`src/rtl/musa_run_ctrl.sv`:
```
// musa_run_ctrl: bring-up sequencer for the MUSA pipelined datapath.
// Loads a program into imem, runs the core until a halt PC or a cycle
// budget, then streams a window of dmem out through a valid/ready port.
// Optional build macro: MUSA_RUN_CTRL_CSUM_EN enables the load checksum.
module musa_run_ctrl #(
    parameter int DATA_W = 32,
    parameter int ADDR_W = 32,
    parameter int LEN_W  = 9,
    parameter int CYC_W  = 16
) (
    input  logic              clk,
    input  logic              rst,
    input  logic              start,
    input  logic [LEN_W-1:0]  prog_len,
    input  logic              ld_valid,
    input  logic [DATA_W-1:0] ld_data,
    output logic              ld_ready,
    output logic              imem_we,
    output logic [ADDR_W-1:0] imem_addr,
    output logic [DATA_W-1:0] imem_wdata,
    output logic              core_rst_n,
    output logic              core_en,
    input  logic [ADDR_W-1:0] core_pc,
    input  logic [ADDR_W-1:0] halt_pc,
    input  logic [CYC_W-1:0]  run_budget,
    input  logic [ADDR_W-1:0] dump_base,
    input  logic [LEN_W-1:0]  dump_len,
    output logic [ADDR_W-1:0] dmem_raddr,
    input  logic [DATA_W-1:0] dmem_rdata,
    output logic              dump_valid,
    output logic [ADDR_W-1:0] dump_addr,
    output logic [DATA_W-1:0] dump_data,
    input  logic              dump_ready,
    output logic              busy,
    output logic              done,
    output logic              timeout,
    output logic [CYC_W-1:0]  cycles,
    output logic [DATA_W-1:0] load_csum
);

    typedef enum logic [2:0] {
        S_IDLE, S_LOAD, S_RUN, S_DUMP_RD, S_DUMP_WAIT, S_DUMP_OUT, S_DONE
    } state_t;

    state_t              r_state;
    state_t              w_next;
    logic [LEN_W-1:0]    r_prog_len;
    logic [ADDR_W-1:0]   r_halt_pc;
    logic [CYC_W-1:0]    r_budget;
    logic [ADDR_W-1:0]   r_dump_base;
    logic [LEN_W-1:0]    r_dump_len;
    logic [LEN_W-1:0]    r_idx;
    logic [LEN_W-1:0]    r_k;
    logic [CYC_W-1:0]    r_cycles;
    logic                r_timeout;
    logic [DATA_W-1:0]   r_hold;

    logic                w_start_ok;
    logic                w_ld_fire;
    logic                w_ld_last;
    logic [CYC_W:0]      w_cyc_inc;
    logic                w_halt;
    logic                w_budget_hit;
    logic                w_run_exit;
    logic                w_dump_fire;
    logic                w_dump_last;
    logic [ADDR_W-1:0]   w_koff;

    // Cycle counter stops at all-ones instead of wrapping.
    function automatic logic [CYC_W-1:0] sat_inc(input logic [CYC_W-1:0] v);
        return (&v) ? v : v + CYC_W'(1);
    endfunction

    assign w_start_ok   = start && ((r_state == S_IDLE) || (r_state == S_DONE));
    assign w_ld_fire    = (r_state == S_LOAD) && ld_valid;
    assign w_ld_last    = w_ld_fire && (r_idx == r_prog_len - LEN_W'(1));
    assign w_cyc_inc    = {1'b0, r_cycles} + (CYC_W+1)'(1);
    assign w_halt       = (r_state == S_RUN) && (core_pc == r_halt_pc);
    // Halt takes priority when both conditions hit in the same cycle.
    assign w_budget_hit = (r_state == S_RUN) && !w_halt && (r_budget != '0) &&
                          (w_cyc_inc == {1'b0, r_budget});
    assign w_run_exit   = w_halt || w_budget_hit;
    assign w_dump_fire  = (r_state == S_DUMP_OUT) && dump_ready;
    assign w_dump_last  = w_dump_fire && (r_k == r_dump_len - LEN_W'(1));

    // Word index to byte offset; sums wrap modulo 2^ADDR_W.
    assign w_koff     = {{(ADDR_W-LEN_W-2){1'b0}}, r_k, 2'b00};
    assign imem_addr  = {{(ADDR_W-LEN_W-2){1'b0}}, r_idx, 2'b00};
    assign imem_wdata = ld_data;
    assign dmem_raddr = r_dump_base + w_koff;
    assign dump_addr  = r_dump_base + w_koff;
    assign dump_data  = r_hold;
    assign timeout    = r_timeout;
    assign cycles     = r_cycles;

    // State register.
    always_ff @(posedge clk or negedge rst) begin
        if (!rst) r_state <= S_IDLE;
        else      r_state <= w_next;
    end

    // Next-state logic and per-state control outputs.
    always_comb begin
        w_next     = r_state;
        ld_ready   = 1'b0;
        imem_we    = 1'b0;
        core_rst_n = 1'b1;
        core_en    = 1'b0;
        dump_valid = 1'b0;
        busy       = 1'b1;
        done       = 1'b0;
        case (r_state)
            S_IDLE: begin
                core_rst_n = 1'b0;
                busy       = 1'b0;
                if (w_start_ok) w_next = (prog_len != '0) ? S_LOAD : S_RUN;
            end
            S_LOAD: begin
                core_rst_n = 1'b0;
                ld_ready   = 1'b1;
                imem_we    = ld_valid;
                if (w_ld_last) w_next = S_RUN;
            end
            S_RUN: begin
                core_en = 1'b1;
                if (w_run_exit) w_next = (r_dump_len != '0) ? S_DUMP_RD : S_DONE;
            end
            S_DUMP_RD:   w_next = S_DUMP_WAIT;
            S_DUMP_WAIT: w_next = S_DUMP_OUT;
            S_DUMP_OUT: begin
                dump_valid = 1'b1;
                if (w_dump_fire) w_next = w_dump_last ? S_DONE : S_DUMP_RD;
            end
            S_DONE: begin
                busy = 1'b0;
                done = 1'b1;
                if (w_start_ok) w_next = (prog_len != '0) ? S_LOAD : S_RUN;
            end
            default: w_next = S_IDLE;
        endcase
    end

    // Session parameters, load/dump indices, cycle count and dump hold word.
    always_ff @(posedge clk or negedge rst) begin
        if (!rst) begin
            r_prog_len  <= '0;
            r_halt_pc   <= '0;
            r_budget    <= '0;
            r_dump_base <= '0;
            r_dump_len  <= '0;
            r_idx       <= '0;
            r_k         <= '0;
            r_cycles    <= '0;
            r_timeout   <= 1'b0;
            r_hold      <= '0;
        end else begin
            if (w_start_ok) begin
                r_prog_len  <= prog_len;
                r_halt_pc   <= halt_pc;
                r_budget    <= run_budget;
                r_dump_base <= dump_base;
                r_dump_len  <= dump_len;
                r_idx       <= '0;
                r_k         <= '0;
                r_cycles    <= '0;
                r_timeout   <= 1'b0;
            end
            if (w_ld_fire) r_idx <= r_idx + LEN_W'(1);
            if (r_state == S_RUN) r_cycles <= sat_inc(r_cycles);
            if (w_run_exit) r_timeout <= w_budget_hit;
            if (r_state == S_DUMP_WAIT) r_hold <= dmem_rdata;
            if (w_dump_fire) r_k <= r_k + LEN_W'(1);
        end
    end

`ifdef MUSA_RUN_CTRL_CSUM_EN
    logic [DATA_W-1:0] r_csum;

    // Wrapping sum of every program word accepted in LOAD.
    always_ff @(posedge clk or negedge rst) begin
        if (!rst)           r_csum <= '0;
        else if (w_start_ok) r_csum <= '0;
        else if (w_ld_fire)  r_csum <= r_csum + ld_data;
    end

    assign load_csum = r_csum;
`else
    assign load_csum = '0;
`endif

endmodule

```
`config.mk`:
```
export PLATFORM = asap7
export DESIGN_NAME = musa_run_ctrl
export DESIGN_NICKNAME = d
export VERILOG_FILES = /design/src/rtl/musa_run_ctrl.sv
export SDC_FILE = /design/constraint.sdc
export NUM_CORES = 1
export LEC_CHECK = 0
export BUFFER_PORTS_ARGS = -buffer_cell BUFx2_ASAP7_75t_R
export CORE_UTILIZATION = 35
export CORNER = TC
export DETAILED_ROUTE_END_ITERATION = 7
export SLEW_MARGIN = 20
export SYNTH_ARGS = -nofsm -noshare
export SYNTH_HDL_FRONTEND = slang
export SYNTH_SLANG_ARGS = --single-unit
```
`constraint.sdc`:
```
# times in ps, capacitances in fF
create_clock -name clk -period 520 [get_ports clk]
set_clock_uncertainty 10 [all_clocks]
set_input_delay 52 -clock clk [delete_from_list [all_inputs] [get_ports clk]]
set_output_delay 52 -clock clk [all_outputs]
set_load 5 [all_outputs]
```
# Yosys cells after proc, flatten, opt, wreduce, memory -nomap -nowiden
# Cells that the tools add are included.
[classes]
n_addsub = 7
eq_ne = 15
muxes = 23
reduce_logical = 25
[ops]
columns = ["op", "count"]
rows = [
  ["$mux W16", 3],
  ["$add A32 B11 Y32", 1],
  ["$eq A32 B32 Y1", 1],
  ["$mux W9", 3],
  ["$add A9 B1 Y9 const B", 2],
  ["$eq A9 B9 Y1", 2],
  ["$mux W3", 6],
  ["$pmux W3 S6", 1],
  ["$reduce_bool A9 Y1", 2],
  ["$sub A9 B1 Y9 const B", 2],
  ["$add A16 B1 Y17 const B", 1],
  ["$eq A17 B16 Y1", 1],
  ["$add A16 B1 Y16 const B", 1],
  ["$reduce_and A16 Y1", 1],
  ["$reduce_bool A16 Y1", 1],
  ["$eq A3 B3 Y1 const B", 3],
  ["$logic_and A1 B1 Y1", 9],
  ["$mux W1", 9],
  ["$ne A2 B2 Y1 const B", 4],
  ["$reduce_bool A2 Y1", 4],
  ["$eq A3 B2 Y1 const B", 2],
  ["$reduce_and A4 Y1", 1],
  ["$reduce_or A2 Y1", 2],
  ["$eq A3 B1 Y1 const B", 1],
  ["other kinds (6)", 7],
]
[word_totals]
regBits = 168
input_bits = 199
out_inout_bits = 216

# Longest topological paths before layout
[logic_depth]
word_depth = 9
depth_mapped = 13
ltp_nobuf = 11

# Least setup slack after synthesis
# No wires, ideal clock.
[synth_timing]
path_type = "reg2out"
start = "register r_k[1]"
end = "output dump_addr[16]"
arrival_ps = 450.3
path_slack_ps = 7.7
stages_incl_launch_ff = 12
cell_sequence = "DFFASRHQNx1 > INVx1 > FAx1 > MAJx2 > MAJx2 > OA21x2 > OA21x2 > MAJx2 > OR4x1 > OR3x1 > XOR2x2 > BUFx2"
[synth_between]
elab_chain_len = 1
[synth_rtl]
columns = ["item", "line", "text"]
rows = [
  ["from (decl)", "53", "logic [LEN_W-1:0] r_k;"],
  ["from (signal assigned)", "172", "if (w_dump_fire) r_k <= r_k + LEN_W'(1);"],
  ["$add A32 B11 Y32", "n/a", ""],
  ["to (decl)", "31", "output logic [ADDR_W-1:0] dump_addr,"],
]
# Every way passes these cells.

# Final worst setup path
[layout_timing]
start = "register r_dump_base[2]"
end = "output dump_addr[29]"
[layout_between]
elab_chain_len = 1
[layout_rtl]
columns = ["item", "line", "text"]
rows = [
  ["from (decl)", "50", "logic [ADDR_W-1:0] r_dump_base;"],
  ["from (signal assigned)", "161", "r_dump_base <= dump_base;"],
  ["$add A32 B11 Y32", "91", "assign dump_addr = r_dump_base + w_koff;"],
]
# Every way passes these cells.

==> out/qor.txt <==
Clk Latency, worst-skew pair -> 92 ps
Vias in the first global route -> 11800
Final Slew Violations -> 0
Vias -> 12600
GRT Util Overall -> 8.83%
Max-Cap Viols -> 0
Commonest non-fill, non-tap cell in the layout -> BUFx2
Core Footprint -> 423 um^2
Type of the worst min-delay path -> input port to asynchronous set/reset pin
TritonCTS Buffers -> 17
Layout fillers -> 2144
Ys async rst share -> 100%
Crit-path slowest cell -> DFFASRHQNx1
P per Cell Area -> 3680 mW/mm^2
Register area -> 63.7 um^2
VDD IR max -> 1.71 mV
Minimum clock period -> 567 ps
Final count of negative-setup-slack endpoints -> 40
Ant diodes -> 0
Outcome -> finished, violations left
Number of I/O pins -> 415
Final WL -> 3.77 mm
Crit path max fanout -> 7
Mean area per synthesized cell -> 0.136 um^2
Arr. time, crit path -> 505 ps
RSZ-0062 raised after global routing -> true
Global route overflow -> 0
Post-synth top area cell -> DFFASRHQNx1
Avg WL per Cell -> 1.83 um
Most frequent cells in the layout -> BUFx2, DFFASRHQNx1, TIEHIx1, AO21x1, NOR2x1
Reg-to-reg slack, setup -> 76 ps
Critical Path, Cell by Cell -> NOR2x1 -> FAx1 -> MAJx2 -> MAJx2 -> OA21x2 -> OA21x2 -> MAJx2 -> OR3x2 -> OR3x1 -> XOR2x2 -> BUFx6f
Share of the synthesized area in the top cell type -> 42.5%
Chip width -> 22.7 um
Wire length on M4 -> 470 um
Setup crit end kind -> primary output
Std cell rows -> 76
Sequential area share after synthesis -> 42.5%
Hold Violations, Final -> 0
NumNets Final -> 2088
Share of cells above drive strength 1 -> 49.0%
Max Freq -> 1760 MHz
Number of nets with antenna violations after routing -> 0
Die area -> 515 um^2
Ys Warns -> 1
Vias/cell -> 6.12
M2 wire length -> 1.34 mm
DRT iter0 DRCs -> 269
Worst Tran Pin Value -> 200 ps
Area of the multi-input gates -> 69.4 um^2
P_leak -> 208 nW
Setup CP Type -> register to primary output
Setup WS pre-CTS -> 25.9 ps
Netlist Area Pre-Place -> 150 um^2
Pin count of the biggest net entering global routing -> 67
Layout area overhead -> 42.4%
Netlist cell types -> 33
Dpl cells -> 1611
Mapped Cells -> 1099
Routability congestion estimate from global placement -> 0.551
CP required -> 458 ps
Prevailing post-synth register cell -> DFFASRHQNx1
Violated checks -> setup timing
Clk buf depth -> 2
Clock-pin transition on the worst setup and hold timing paths -> 18 ps
Initial Util -> 35.4%
Synthesized flop and latch total -> 168
Fin crit share -> 109%
CTS sink count -> 168
Critical Path Source Type -> register
CP most frequent cell -> MAJx2
Post-DP HPWL -> 2.68 mm
Crit path setup slack, layout -> -47.1 ps
Drt drc -> 0
Drt pass-1 iters -> 5
First-pass GRT wire length -> 5.77 mm
H-tree depth -> 4
Chip Height -> 22.7 um
Final total power -> 0.000784 W
Top post-synthesis cells by area -> DFFASRHQNx1, AO21x1, BUFx2
CP max stage delay -> 65 ps
Crit path buffers/inverters -> 1
CP top delay family -> adder cells
Rel. slew slack -> 37.3%
WL M3 -> 1.73 mm
Non-Filler Instances -> 2052
# port buffers -> 295
CTS tree -> done
Root buf cell -> BUFx4
## routing by layer
layer	global-route usage (%)	share of wire (%)	vias up
M7	0	0	-
M6	0.134	0.13	0
M5	3.37	5.6	14
M4	4.84	12	269
M3	16.5	46	811
M2	18.9	36	6611
M1	-	-	4857
## cell usage after synthesis, drive strengths merged, types with 10 or more instances
cell type and count:
AND3 34, OR4 21, OR3 42, AND2 20
AND4 10, NAND2 28, MAJ 11, DFFASRHQN 168
INV 92, OR2 14, XNOR2 71, AO21 164
BUF 171, OA21 24, NOR2 133, AO32 10
XOR2 30, OAI21 15
## cells by family after synthesis
group	synth area share, %
buf+inv	11.1
other cells	0.0584
compound gates	15.2
xor+xnor	10.8
fa+ha+maj	1.24
flops	42.5
simple gates	19.1
## report_power, final
group | switching, W | internal (W)
combinational | 0.0000757 | 0.0000723
clock | 0.000160 | 0.000181
sequential | 0.00000888 | 0.000286
## timing repair
| item | CTS | global route |
|---|---|---|
| hold buffers | 332 | 61 |
| hold endpoints to repair | 198 | 26 |
| pin swaps | 29 | 12 |
| setup endpoints to repair | 43 | 44 |
| setup buffers | 12 | 4 |
## state kept, by name (all words and copies together), names as in the netlist
signal	count
r_idx	9
r_budget	16
r_dump_len	9
r_halt_pc	32
timeout	1
r_k	9
dump_data	32
cycles	16
r_prog_len	9
r_state	3
r_dump_base	32
## stage by stage
stage / area [um^2] / TNS [ps] / hold slack [ps] / util, %
after floorplan: 159 / 0 / 20.8 / -
after global placement: 174 / 0 / 57.8 / 41.2
after detailed placement: 174 / 0 / 58.9 / 41.2
after CTS: 208 / -1337 / -34.5 / 49.1
after global routing: 213 / -2055 / 0.460 / 50.4
final: 213 / -1126 / 9.28 / 50.4
## worst register-to-register path: stages, from the launching register on
cell         delay (ps)
DFFASRHQNx1          84
OR4x1                57
BUFx3                33
OR4x1                50
XNOR2x2              33
AND3x1               24
AND5x1               44
AO21x1               28
AND3x1               32
AO32x1               28
## path summary, 6_finish.rpt
check	endpoint	from	depth (start not counted)
min reg2reg	r_idx[5]$_DFFE_PN0P_	r_idx[5]$_DFFE_PN0P_	1
min	r_halt_pc[4]$_DFFE_PN0P_	rst	4
max in group asynchronous	r_dump_base[18]$_DFFE_PN0P_	rst	4
max	dump_addr[29]	r_dump_base[2]$_DFFE_PN0P_	11
min in group clk	r_dump_len[6]$_DFFE_PN0P_	start	3
max reg2reg	r_state[1]$_DFFE_PN0P_	cycles[1]$_DFFE_PN0P_	9
## final cells by class
type / count / area share [%]
Multi-Input combinational cell: 666 / 32.6
Inverter: 92 / 1.90
Sequential cell: 168 / 29.9
Tie cell: 223 / 4.57
Timing Repair Buffer: 719 / 26.4
Clock inverter: 10 / 0.574
Clock buffer: 22 / 2.02
Tap cell: 152 / 2.08
No activity file was read; power rests on OpenSTA's default activity.
